**src/rtl/pipelined_cla_addsub.sv**
```systemverilog
// Pipelined carry-lookahead adder/subtractor.
// A WIDTH-bit add/sub is split into BLOCK-bit lookahead slices, one slice per
// pipeline stage; the slice carry is registered between stages and the upper,
// not-yet-summed operand bits travel forward unchanged. A single advance enable
// (downstream ready or empty output slot) stalls the whole pipe at once.
module pipelined_cla_addsub #(
    parameter int unsigned WIDTH = 32,
    parameter int unsigned BLOCK = 8
) (
    input  logic             i_clk,
    input  logic             i_rst,
    input  logic             i_valid,
    output logic             o_ready,
    input  logic [WIDTH-1:0] i_add1,
    input  logic [WIDTH-1:0] i_add2,
    input  logic             i_cin,
    input  logic             i_sub,
    output logic             o_valid,
    input  logic             i_ready,
    output logic [WIDTH-1:0] o_result,
    output logic             o_cout,
    output logic             o_ovf,
    output logic             o_zero
);

    localparam int unsigned STAGES = WIDTH / BLOCK;

    if (BLOCK == 0 || WIDTH < BLOCK || (WIDTH % BLOCK) != 0) begin : g_bad_params
        $error("pipelined_cla_addsub: WIDTH must be a non-zero multiple of BLOCK");
    end

    // Lookahead slice: every carry is a flat sum of generate terms gated by the
    // propagate run above them, so no carry depends on a lower computed carry.
    function automatic logic [BLOCK:0] cla_slice(
        input logic [BLOCK-1:0] a,
        input logic [BLOCK-1:0] b,
        input logic             cin
    );
        logic [BLOCK-1:0] g;
        logic [BLOCK-1:0] p;
        logic [BLOCK:0]   c;
        logic             term;
        g    = a & b;
        p    = a ^ b;
        c    = '0;
        c[0] = cin;
        for (int unsigned i = 0; i < BLOCK; i++) begin
            term = cin;
            for (int unsigned j = 0; j <= i; j++) begin
                term = term & p[j];
            end
            c[i+1] = term;
            for (int unsigned j = 0; j <= i; j++) begin
                term = g[j];
                for (int unsigned m = j + 1; m <= i; m++) begin
                    term = term & p[m];
                end
                c[i+1] = c[i+1] | term;
            end
        end
        return {c[BLOCK], p ^ c[BLOCK-1:0]};
    endfunction

    // Stage registers: index k holds the state leaving stage k.
    logic [WIDTH-1:0]  a_q [STAGES];
    logic [WIDTH-1:0]  b_q [STAGES];
    logic [WIDTH-1:0]  s_q [STAGES];
    logic [WIDTH-1:0]  a_d [STAGES];
    logic [WIDTH-1:0]  b_d [STAGES];
    logic [WIDTH-1:0]  s_d [STAGES];
    logic [STAGES-1:0] c_q;
    logic [STAGES-1:0] c_d;
    logic [STAGES-1:0] v_q;
    logic [STAGES-1:0] v_d;
    logic              ovf_q;
    logic              ovf_d;
    logic              zero_q;
    logic              zero_d;

    // Per-stage working values (reused across loop iterations).
    logic [WIDTH-1:0]  a_w;
    logic [WIDTH-1:0]  b_w;
    logic [WIDTH-1:0]  s_w;
    logic              c_w;
    logic              v_w;
    logic [BLOCK:0]    slice_w;

    logic              en;

    assign en       = !v_q[STAGES-1] || i_ready;
    assign o_ready  = en;
    assign o_valid  = v_q[STAGES-1];
    assign o_result = s_q[STAGES-1];
    assign o_cout   = c_q[STAGES-1];
    assign o_ovf    = ovf_q;
    assign o_zero   = zero_q;

    // Next state of every stage: stage 0 takes the effective operands, later
    // stages take the previous register; each fills in its own sum slice.
    // Flags come from the last stage, where the full sum and operand MSBs meet.
    always_comb begin
        a_d     = '{default: '0};
        b_d     = '{default: '0};
        s_d     = '{default: '0};
        c_d     = '0;
        v_d     = '0;
        a_w     = '0;
        b_w     = '0;
        s_w     = '0;
        c_w     = 1'b0;
        v_w     = 1'b0;
        slice_w = '0;
        for (int unsigned k = 0; k < STAGES; k++) begin
            if (k == 0) begin
                a_w = i_add1;
                b_w = i_sub ? ~i_add2 : i_add2;
                c_w = i_cin ^ i_sub;
                s_w = '0;
                v_w = i_valid;
            end else begin
                a_w = a_q[k-1];
                b_w = b_q[k-1];
                c_w = c_q[k-1];
                s_w = s_q[k-1];
                v_w = v_q[k-1];
            end
            slice_w = cla_slice(a_w[k*BLOCK +: BLOCK], b_w[k*BLOCK +: BLOCK], c_w);
            s_w[k*BLOCK +: BLOCK] = slice_w[BLOCK-1:0];
            a_d[k] = a_w;
            b_d[k] = b_w;
            s_d[k] = s_w;
            c_d[k] = slice_w[BLOCK];
            v_d[k] = v_w;
        end
        ovf_d  = (a_w[WIDTH-1] == b_w[WIDTH-1]) && (s_w[WIDTH-1] != a_w[WIDTH-1]);
        zero_d = (s_w == '0);
    end

    // Pipeline registers: cleared on reset, advance together only when enabled.
    always_ff @(posedge i_clk) begin
        if (i_rst) begin
            v_q    <= '0;
            c_q    <= '0;
            ovf_q  <= 1'b0;
            zero_q <= 1'b0;
            for (int unsigned k = 0; k < STAGES; k++) begin
                a_q[k] <= '0;
                b_q[k] <= '0;
                s_q[k] <= '0;
            end
        end else if (en) begin
            v_q    <= v_d;
            c_q    <= c_d;
            a_q    <= a_d;
            b_q    <= b_d;
            s_q    <= s_d;
            ovf_q  <= ovf_d;
            zero_q <= zero_d;
        end
    end

endmodule

```
**config.mk**
```make
export PLATFORM = asap7
export DESIGN_NAME = pipelined_cla_addsub
export DESIGN_NICKNAME = d
export VERILOG_FILES = /design/src/rtl/pipelined_cla_addsub.sv
export SDC_FILE = /design/constraint.sdc
export NUM_CORES = 1
export LEC_CHECK = 0
export ABC_AREA = 1
export BUFFER_PORTS_ARGS = -buffer_cell BUFx2_ASAP7_75t_R
export CAP_MARGIN = 20
export CORE_MARGIN = 3
export CORE_UTILIZATION = 35
export CORNER = TC
export DETAILED_ROUTE_END_ITERATION = 8
export HOLD_SLACK_MARGIN = 6.0
export PLACE_DENSITY_LB_ADDON = 0.2
export SLEW_MARGIN = 20
export SYNTH_ARGS = -nofsm -noshare
export SYNTH_HDL_FRONTEND = slang
export SYNTH_SLANG_ARGS = --single-unit
```
**constraint.sdc**
```tcl
# times in ps, capacitances in fF
create_clock -name i_clk -period 1320 [get_ports i_clk]
set_input_delay 0 -clock i_clk [delete_from_list [all_inputs] [get_ports i_clk]]
set_output_delay 0 -clock i_clk [all_outputs]
set_load 1 [all_outputs]
```
==> results.md, run 1 <==
Drt:
- The number of iterations in the first detailed-routing pass is 4.
- The routed length on M2 is 1090 um.
- Summed over all nets, wire length on M3 after detailed routing comes to between 1000 and 1500 um.
- The routed length per placed instance is 1.95 um.
- In the routed layout, each cell is associated on average with a via count of 6.09.
- The violation count after the first detailed-routing iteration is 99.
- The length of routed M4 wiring is about 230 um.
- The final layout contains routed wiring with a total length of 2530 um.
- The routed via count is 7,912.
- The final antenna-violating net count is 0.
- The detailed-route DRC error count is 0.

Worst setup path:
- The worst endpoint required time is 1393 ps.
- The nature of the critical path endpoint is a register.
- The arrival time at the worst endpoint is 590 ps.
- The setup slack of the most critical reg-to-reg path is between 800 and 900 ps.
- Of all nets on the critical path, the largest fanout is 2.
- The critical path class is register to register.
- STA classifies the critical path startpoint as a register.

Final layout:
- The relative area change from synthesis to final layout is 26.7%.
- The post-layout net count is approximately 1,300.
- Of the cells placed in the final design, the portion with a size suffix greater than 1 is 0.440.
- The count of inserted antenna diode cells is 0.

Yosys:
- For this run, the register share of the synthesized area comes to 0.459.
- The cell accounting for the most synthesized area is DFFHQNx1.
- The net count after synthesis is 938.
- By area the synthesized netlist is led by DFFHQNx1 (46%), AOI21x1 (14%), AO21x1 (10%).
- The distinct cell type count after synthesis is 22.
- The count of mapped cells out of synthesis is 837.
- The cell area that synthesis handed to floorplanning was 118 um2.
- The count of yosys warnings during synthesis is 1.
- The synthesized design contains 186 register bits.
- The mean cell area of the mapped netlist is 0.141 um2.
- The area fraction of the dominant cell type after synthesis is 0.459.

Placed design:
- Summed over all nets, the half-perimeter wirelength after detailed placement is around 1600 um.
- Routability-driven placement finished with a final weighted congestion of 0.510.
- The number of buffer cells added on primary ports is 106.

Clock tree:
- Clock latency on the worst-skew pair, taken at its later pin, is 87 ps.
- Clock tree synthesis inserted a total of 17 buffers.
- The clock transition at the registers of the reported paths is 18 ps.
- The buffer levels on the longest clock path is 2.
- The number of hold buffers added after cts is roughly 210.
- TritonCTS built the clock tree.
- After clock tree synthesis, the repair step resized 0 gates.
- The number of sinks on the clock net is 186.
- The clock root buffer is BUFx4.
- The number of post-CTS setup repair buffers is 0.
- The H-tree was split into 4 levels.

Floorplan:
- In this run the horizontal extent of the chip is around 24 um.
- In this run the count of I/O pins placed on the die edge is roughly 110.
- The floorplan core area is 331 um2.
- The initial core utilization is 0.357.
- The floorplan row count is 67.
- The die footprint is 594 um2.
- The floorplan step set the die height to 24.4 um.

Power and ir drop:
- Of the total power, the clock network draws 0.341.
- The static power due to leakage is 127 nW.
- The fraction of power consumed by sequential logic is 0.475.
- The cell-internal power is 0.300 mW.
- The portion of total power attributed to combinational logic is 0.184.
- In this run the power spent charging and discharging nets is around 0.11 mW.
- IR analysis of the VDD net gives a maximum drop of 960 uV.
- The post-layout total power is about 0.41 mW.
- For this design the ratio of total power to cell area is around 2700 nW/um2.
- Of the total power, the share spent switching nets is 0.269.

GRT:
- The via count of the first global-routing pass was 7,506.
- The total global-route track usage is 0.0519.
- The first-pass GRT wire length is 3930 um.
- Global routing finished with a remaining overflow of 0.
- The maximum number of pins on one net before global-route repair is about 130.

Timing:
- Setup repair after global routing left no endpoint under its margin.
- The total count of max-transition violations in the final report is 0.
- Measured against its own limit, the worst slew margin works out to 0.260.
- The final setup violation count is 0.
- For the final routed database, the setup TNS stands at 0 ps.
- The ratio of final minimum period to clock period is 0.392.
- The worst setup skew after layout is 6.91 ps.
- The number of hold violations in the final report is 0.
- The transition at the pin with the smallest max-transition slack is 237 ps.
- The minimum clock period is roughly 520 ps.
- The timing-limited maximum frequency is 1930 MHz.

Min path:
- The worst hold path belongs to the class input pin to register.

Run:
- The max-capacitance violation count is 0.

Status:
- The run finished with clean final reports.
[cell type report]
cell class                 instances  area (um2)
clock buffer                      20        4.21
clock inverter                    12        1.63
fill                            1695         182
inverter                         112        4.99
multi-input combinational        475        53.4
sequential                       186        54.2
tap                              134        3.91
timing repair buffer             361        27.2
[cell families (layout without fill, tap and decap cells)]
kind of cell	after synthesis	after routing	synth area share
AO/OA/AOI/OAI	358	358	0.312
AND/OR/NAND/NOR	53	53	0.0422
buffers and inverters	176	505	0.0882
XOR/XNOR	33	33	0.0448
flip-flops	186	186	0.459
adder cells (fa/ha/maj)	31	31	0.0536
[per-layer routing]
layer,GRT usage,vias to the layer above,part of all wire
M1,-,3296,-
M2,0.124,4295,0.43
M3,0.0852,246,0.42
M4,0.0263,75,0.091
M5,0.0216,0,0.059
M6,0,0,0
M7,0,-,0
[flip-flops by register name, indices dropped and copies added (netlist names)]
| signal | count |
|---|---|
| v_q | 4 |
| a_w | 8 |
| o_zero | 1 |
| c_q | 4 |
| a_d | 40 |
| b_d | 40 |
| o_ovf | 1 |
| b_w | 8 |
| s_d | 48 |
| o_result | 32 |
[power groups by stage]
stage | sequential, mW | combinational [mW] | clock [mW]
final | 0.195 | 0.0754 | 0.140
after global routing | 0.196 | 0.0803 | 0.147
after CTS | 0.195 | 0.0736 | 0.143
after detailed placement | 0.201 | 0.0587 | 0
after global placement | 0.201 | 0.0585 | 0
after floorplan | 0.200 | 0.0488 | 0
[path summary, 6_finish.rpt]
path | from | end | cells past startpoint
worst max-delay path | b_w[24] | o_zero | 16
worst max register to register | b_w[24] | o_zero | 16
worst min register to register | s_d[45] | s_d[13] | 1
worst min-delay path | i_add2[15] | b_d[79] | 6
[metrics by stage]
step                       util  worst slack (ps)  cell area, um2  hold WS (ps)  instances
after floorplan               -               837             118          17.3        837
final                     0.452               803             150          9.85       1300
after global placement    0.377               817             125          34.4       1017
after CTS                 0.441               802             146         -18.9       1260
after detailed placement  0.377               814             125          34.6       1017
after global routing      0.452               785             150          6.61       1300
[synth_stat cells]
cell / instances
DFFHQNx1: 186
AOI21x1: 138
AO21x1: 137
INVx1: 110
OA21x2: 64
NAND2x1: 34
FAx1: 31
BUFx3: 30
BUFx2: 28
XNOR2x2: 18
OA211x2: 17
XOR2x2: 15
NOR2x1: 10
BUFx6f: 4
NAND3x1: 4
BUFx4f: 2
INVx2: 2
OAI21x1: 2
OR2x2: 2
AND2x2: 1
AND3x1: 1
NOR2x2: 1
[layout by cell type (no fill, tap or decap), drive strengths merged, types with 4 or more instances in the layout]
master	netlist	final
NAND2	34	34
AO21	137	137
AOI21	138	138
INV	112	122
DFFHQN	186	186
FA	31	31
OA21	64	64
NOR2	11	11
XOR2	15	15
NAND3	4	4
BUF	64	381
OA211	17	17
XNOR2	18	18
[worst max-delay path: stages, from the launching register on]
cell,delay [ps]
DFFHQNx1,61
FAx1,29
INVx1,18
FAx1,30
FAx1,32
FAx1,38
FAx1,34
FAx1,37
FAx1,31
INVx1,23
FAx1,72
NAND2x1,26
NOR2x1,15
NAND2x1,14
NOR2x1,14
NAND3x1,17
AOI21x1,11
No activity file was read; power rests on OpenSTA's default activity.
==> run 2: changes to the inputs <==
==> constraint.sdc (replaced) <==
# times in ps, capacitances in fF
create_clock -name i_clk -period 452 [get_ports i_clk]
set_input_delay 0 -clock i_clk [delete_from_list [all_inputs] [get_ports i_clk]]
set_output_delay 0 -clock i_clk [all_outputs]
set_load 1 [all_outputs]
==> results.md, run 2 (synthesized netlist as in run 1, its figures left out) <==
Status:
- The run finished, with violations left.
- The checks that failed: negative setup slack.

Placed design:
- The area after detailed placement came to 126 um2 (+0.84%).
- The final weighted congestion in routability-driven placement is 0.513 (+0.59%).
- The number of buffer cells added on primary ports is 106 (unchanged).
- The total half-perimeter wirelength after legalization and detailed placement is 1630 um (-0.83%).

Timing:
- The slack of the critical path is -46.2 ps (-849 ps).
- Setup repair after global routing could not meet its margin everywhere.
- The transition at the pin with the smallest max-transition slack came to 199 ps (-38.0 ps).
- The ratio of final minimum period to clock period came to 1.10 (+0.710).
- The worst max-slew margin expressed relative to the limit is 0.379 (+0.119).
- The timing-limited maximum frequency is 2010 MHz (+3.8%).
- The minimum clock period is 498 ps (-19.1 ps).
- The summed negative setup slack over all endpoints is -50.3 ps (-50.3 ps).
- The total count of max-transition violations in the final report is 0 (unchanged).
- The final setup violation count is 2 (+2).
- The worst setup skew after layout was 7.78 ps (+0.868 ps).
- The post-route worst hold slack is 10.9 ps (+1.01 ps).
- The number of hold violations in the final report is 0 (unchanged).

Clock tree:
- The number of buffers added by the clock tree synthesis step is 17 (unchanged).
- The number of sinks on the clock net is 186 (unchanged).
- The number of post-CTS setup repair buffers is 0 (unchanged).
- The buffer levels on the longest clock path came to 2 (unchanged).
- The clock root buffer is BUFx4.
- The worst-skew pair later-pin latency is 88 ps (about the same).
- The clock transition at the registers of the reported paths came to 18 ps (about the same).
- The number of H-tree levels came to 4 (unchanged).
- TritonCTS built the clock tree.

Drt:
- The routed length per placed instance is 1.93 um (-1.0%).
- The routed wire length is 2530 um (-0.12%).
- The final antenna-violating net count is 0 (unchanged).
- The detailed-route DRC error count is 0 (unchanged).
- The violation count after the first detailed-routing iteration is 194 (+96%).
- The via density per instance is 6.05 (-0.64%).
- The routed via count is 7,934 (+0.28%).
- The number of iterations in the first detailed-routing pass is 2 (-2).

Min path:
- The path class of the tightest hold or removal check is input pin to register.

Final layout:
- The post-layout instance area is 151 um2 (+1.1%).
- The count of inserted antenna diode cells is 0 (unchanged).
- The multi-input gate area in the final layout is 53.4 um2 (unchanged).
- The post-layout net count is 1,266 (+0.96%).
- The utilization after layout is 0.457 (+0.00520).
- The most common library cell in the layout ignoring fill and taps is BUFx2.
- The number of inserted filler cells in the final layout is 1,708 (+0.77%).
- The share of post-route cells with drive strength above 1 is 0.447 (+0.00740).
- The library cells used most frequently in the layout, excluding fill and tap cells, are BUFx2 (360), DFFHQNx1 (186), AOI21x1 (138).
- From synthesis to final layout, the design area changed by 28.1%.
- The flip-flop count of the largest register, all copies and words added is 48 (unchanged).
- The area used by sequential logic in the layout is 54.2 um2 (unchanged).

GRT:
- The total global-route track usage came to 0.0516 (-0.000337).
- The remaining global-route overflow is 0 (unchanged).
- The maximum number of pins on one net before global-route repair came to 145 (+14%).
- The first-pass GRT wire length is 3930 um (about the same).
- The via count of the first global-routing pass is 7,628 (+1.6%).

Floorplan:
- The number of top-level pins is 107 (unchanged).
- The initial core utilization is 0.357 (unchanged).
- The die footprint is 594 um2 (unchanged).
- The floorplan row count was 67 (unchanged).
- The floorplan core area was 331 um2 (unchanged).
- The overall die width came to 24.4 um (unchanged).
- The die height is 24.4 um (unchanged).

Worst setup path:
- The worst setup path is captured at a register.
- The critical path is of the register to register type.
- The highest fanout seen on the critical path was 2 (unchanged).
- STA classifies the critical path startpoint as a register.
- The worst endpoint required time is 527 ps (-866 ps).
- The arrival time at the worst endpoint is 573 ps (-17 ps).

Run:
- The max-capacitance violation count is 0 (unchanged).

Power and ir drop:
- The static power due to leakage is 131 nW (+3.1%).
- The power density normalized to cell area was 7910 nW/um2 (+190%).
- The worst voltage drop across the vdd grid was 2490 uV (+160%).
run 2: changes by cell type in the layout (fill, tap and decap cells not counted):
cell,delta
BUFx10,+1
BUFx2,+6
BUFx24,+3
BUFx3,+3
BUFx4f,+3
BUFx6f,+1
CKINVDCx5p33,-2
INVx1,-2
INVx2,+2
INVx6,-2
INVx8,-1
run 2: final timing paths:
path                   start       to  slack (ps)  depth (start not counted)
setup / recovery     b_w[24]   o_zero         -46                         16
hold / removal    i_add2[13]  b_d[77]          11                          6
setup reg to reg     b_w[24]   o_zero         -46                         16
hold reg to reg      s_d[34]   s_d[2]          46                          1
run 2: cell type report:
cell class                      instances  share of cell area
Sequential cell                       186               0.358
Multi-Input combinational cell        475               0.353
Timing Repair Buffer                  373               0.194
Inverter                              112              0.0331
Clock buffer                           25              0.0311
Tap cell                              134              0.0258
Clock inverter                          7             0.00405
run 2: what timing repair did:
action | CTS | global route
setup endpoints to repair | 2 | 4
hold buffers | 212 | 41
pin swaps | 0 | 1
endpoints found under the hold margin | 88 | 76
gates resized for setup | 0 | 2
run 2: per-stage QoR:
stage	worst slack, ps	std cells	power, mW
global placement	-40.1	1023	0.760
floorplan	-31.5	837	0.725
CTS	-53.9	1267	1.20
finish	-46.2	1312	1.20
global route	-78.4	1312	1.23
detailed placement	-43.0	1023	0.761
run 2: per-layer routing:
layer	wire length, um	global-route usage	vias up	part of all wire
M7	0	0	-	0
M6	0	0	0	0
M5	143	0.0225	0	0.057
M4	239	0.0261	72	0.095
M3	1050	0.0837	232	0.42
M2	1090	0.123	4310	0.43
M1	-	-	3320	-
run 2: report_power, final:
group | internal, mW | switching (mW)
combinational | 0.127 | 0.0980
sequential | 0.541 | 0.0289
clock | 0.219 | 0.183
total | 0.887 | 0.309
run 2: worst max-delay path: stages (launching register included):
cell and delay, ps:
DFFHQNx1 62, FAx1 29, INVx1 18, FAx1 30
FAx1 32, FAx1 37, FAx1 33, FAx1 36
FAx1 31, INVx1 24, FAx1 63, NAND2x1 23
NOR2x1 14, NAND2x1 14, NOR2x1 13, NAND3x1 17
AOI21x1 11
==> run 3: changes to the inputs <==
--- a/config.mk
+++ b/config.mk
@@ -13,8 +13,9 @@
 export CORNER = TC
 export DETAILED_ROUTE_END_ITERATION = 8
 export HOLD_SLACK_MARGIN = 6.0
-export PLACE_DENSITY_LB_ADDON = 0.2
+export PLACE_DENSITY = 0.56
 export SLEW_MARGIN = 20
 export SYNTH_ARGS = -nofsm -noshare
 export SYNTH_HDL_FRONTEND = slang
 export SYNTH_SLANG_ARGS = --single-unit
+export TNS_END_PERCENT = 100
==> results.md, run 3 (synthesized netlist as in run 1, its figures left out) <==
Drt:
- The via density per instance came to 6.14 (+1.6%).
- The violation count after the first detailed-routing iteration is 205 (+5.7%).
- The detailed-route DRC error count is 0 (unchanged).
- The routed via count is 8,052 (+1.5%).
- The routed length per placed instance came to 1.91 um (-0.83%).
- The final antenna-violating net count came to 0 (unchanged).
- The number of iterations in the first detailed-routing pass is 4 (+2).
- The routed wire length is 2500 um (-0.91%).

Worst setup path:
- The critical path is of the register to register type.
- The most numerous cell type found on the critical path is FAx1.
- The worst stage delay on the critical path was 62 ps (about the same).
- The arrival time at the worst endpoint is 576 ps (+3 ps).
- The signal on the critical path passes through FAx1 -> INVx1 -> FAx1 -> FAx1 -> FAx1 -> FAx1 -> FAx1 -> FAx1 -> INVx1 -> FAx1 -> NAND2x1 -> NOR2x1 -> NAND2x1 -> NOR2x1 -> NAND3x1 -> AOI21x1.
- The worst setup path is launched from a register.
- The number of cells on the worst reg-to-reg path is 16 (unchanged).
- The nature of the critical path endpoint is a register.
- The highest fanout seen on the critical path came to 2 (unchanged).
- The critical path's slowest cell is FAx1.
- The source of the worst register-to-register timing path is b_w[24].
- The setup slack of the most critical reg-to-reg path is -50 ps (-4 ps).
- The critical register-to-register path endpoint is o_zero.
- The worst endpoint required time is 526 ps (about the same).
- The dominant delay contributor by cell family on the critical path is adder cells.
- The number of buffers and inverters on the critical path is 2 (unchanged).

Clock tree:
- The clock transition at the registers of the reported paths is 18 ps (about the same).
- The worst-skew pair later-pin latency came to 87 ps (about the same).
- The number of H-tree levels came to 4 (unchanged).
- The buffer levels on the longest clock path is 2 (unchanged).
- The number of sinks on the clock net is 186 (unchanged).
- The CTS tree is built.
- The clock root buffer is BUFx4.
- The number of buffers added by the clock tree synthesis step is 17 (unchanged).

Power and ir drop:
- The static power due to leakage was 128 nW (-2.7%).
- The power density normalized to cell area is 8120 nW/um2 (+2.7%).
- The worst voltage drop across the vdd grid is 2520 uV (+1.2%).

Final layout:
- The post-layout net count is 1,265 (-0.079%).
- The count of inserted antenna diode cells was 0 (unchanged).
- The most common library cell in the layout ignoring fill and taps is BUFx2.
- The post-layout instance area is 150 um2 (-0.86%).
- The flip-flop count of the largest register, all copies and words added is 48 (unchanged).
- The share of post-route cells with drive strength above 1 is 0.448 (about the same).
- The top cell types in the final layout, fill and taps aside, are BUFx2 (356), DFFHQNx1 (186), AOI21x1 (138).
- The relative area change from synthesis to final layout is 27.0%.

Status:
- The final reports fail on negative setup slack.
- The run finished, with violations left.

Timing:
- The minimum clock period is 502 ps (+4.15 ps).
- The slack of the critical path is -50.3 ps (-4.15 ps).
- The timing-limited maximum frequency is 1990 MHz (-0.83%).
- The worst max-slew margin expressed relative to the limit is 0.160 (-0.219).
- The worst setup skew after layout is 6.20 ps (-1.58 ps).
- The post-route worst hold slack is 7.50 ps (-3.35 ps).
- The final setup violation count is 2 (unchanged).
- Setup repair after global routing could not meet its margin everywhere.
- The transition at the pin with the smallest max-transition slack was 269 ps (+70.0 ps).
- The ratio of final minimum period to clock period was 1.11 (+0.00917).
- The number of hold violations in the final report is 0 (unchanged).
- The total count of max-transition violations in the final report came to 0 (unchanged).

Floorplan:
- The initial core utilization came to 0.357 (unchanged).
- The floorplan row count was 67 (unchanged).
- The die footprint is 594 um2 (unchanged).
- The die height is 24.4 um (unchanged).
- The overall die width came to 24.4 um (unchanged).
- The number of top-level pins is 107 (unchanged).
- The floorplan core area was 331 um2 (unchanged).

Placed design:
- The area after detailed placement is 126 um2 (+0.12%).
- The total half-perimeter wirelength after legalization and detailed placement is 1650 um (+1.1%).
- The number of buffer cells added on primary ports is 106 (unchanged).
- The final weighted congestion in routability-driven placement was 0.524 (+2.2%).

GRT:
- The via count of the first global-routing pass came to 7,548 (-1.0%).
- The first-pass GRT wire length was 3940 um (+0.15%).
- The total global-route track usage is 0.0515 (-0.0000961).
- The maximum number of pins on one net before global-route repair came to 155 (+6.9%).
- The remaining global-route overflow is 0 (unchanged).

Min path:
- The worst min-delay path endpoint is s_d[65].
- The worst min-delay path category is input pin to register.
- The cell depth of the worst hold path is 7 (+1).
- The start point of the worst min-delay path is i_add2[1].

Run:
- The max-capacitance violation count is 0 (unchanged).
==> run 3: cell count changes in the layout (fill, tap and decap cells not counted) <==
cell    change
INVx6       +3
INVx1       -1
BUFx4f      -2
BUFx10      +4
INVx3       -2
BUFx2       -4
BUFx24      -5
INVx2       +1
BUFx3       +6
BUFx6f      -1
==> run 3: layout make-up <==
class                   instances  area [um2]
clock buffers                  24        4.94
multi-input cells             475        53.4
clock inverters                 8       0.816
inverters                     112        5.03
fillers                      1698         181
repair buffers                372        27.6
flip-flops and latches        186        54.2
well taps                     134        3.91
==> run 3: where the power goes <==
| group | internal (mW) | switching [mW] |
|---|---|---|
| logic | 0.124 | 0.0972 |
| clock network | 0.237 | 0.189 |
| registers | 0.541 | 0.0290 |
| total | 0.903 | 0.316 |
==> run 3: metrics by stage <==
step           setup TNS, ps  utilization  power [mW]  std cells  worst slack (ps)
2_1_floorplan          -31.5            -       0.725        837             -31.5
3_3_place_gp           -42.5        0.380       0.760       1028             -40.6
3_5_place_dp           -51.9        0.380       0.761       1028             -45.2
4_1_cts                -61.8        0.445        1.22       1276             -55.0
5_1_grt                 -140        0.453        1.25       1311             -80.6
6_report               -52.9        0.453        1.22       1311             -50.3
==> run 3: how the worst max path moves through the flow <==
| stage | from | to | slack [ps] | cells after the start |
|---|---|---|---|---|
| 2_1_floorplan | b_w[24] | o_zero | -31 | 16 |
| 3_5_place_dp | b_w[24] | o_zero | -45 | 16 |
| 3_3_place_gp | b_w[24] | o_zero | -41 | 16 |
| 4_1_cts | b_w[24] | o_zero | -55 | 16 |
| 5_1_grt | b_w[24] | o_zero | -81 | 16 |
| 6_report | b_w[24] | o_zero | -50 | 16 |
==> run 3: worst register-to-register path, stage by stage, from the launching register on <==
cell and delay (ps):
DFFHQNx1 62, FAx1 30, INVx1 18, FAx1 31, FAx1 33, FAx1 37
FAx1 33, FAx1 37, FAx1 32, INVx1 23, FAx1 62, NAND2x1 23
NOR2x1 14, NAND2x1 14, NOR2x1 14, NAND3x1 18, AOI21x1 11
==> run 3: repair_timing <==
action / 4_1_cts / 5_1_grt
setup buffers: 1 / 0
resized for setup: 0 / 3
hold endpoints to repair: 80 / 35
hold buffers: 216 / 35
setup endpoints to repair: 2 / 4
pin swaps: 0 / 2
==> run 3: routing by layer <==
metal	wire length, um	track usage	up-vias
M7	0	0	-
M6	0	0	0
M5	134	0.0198	0
M4	215	0.0252	72
M3	1070	0.0848	249
M2	1090	0.125	4412
M1	-	-	3319
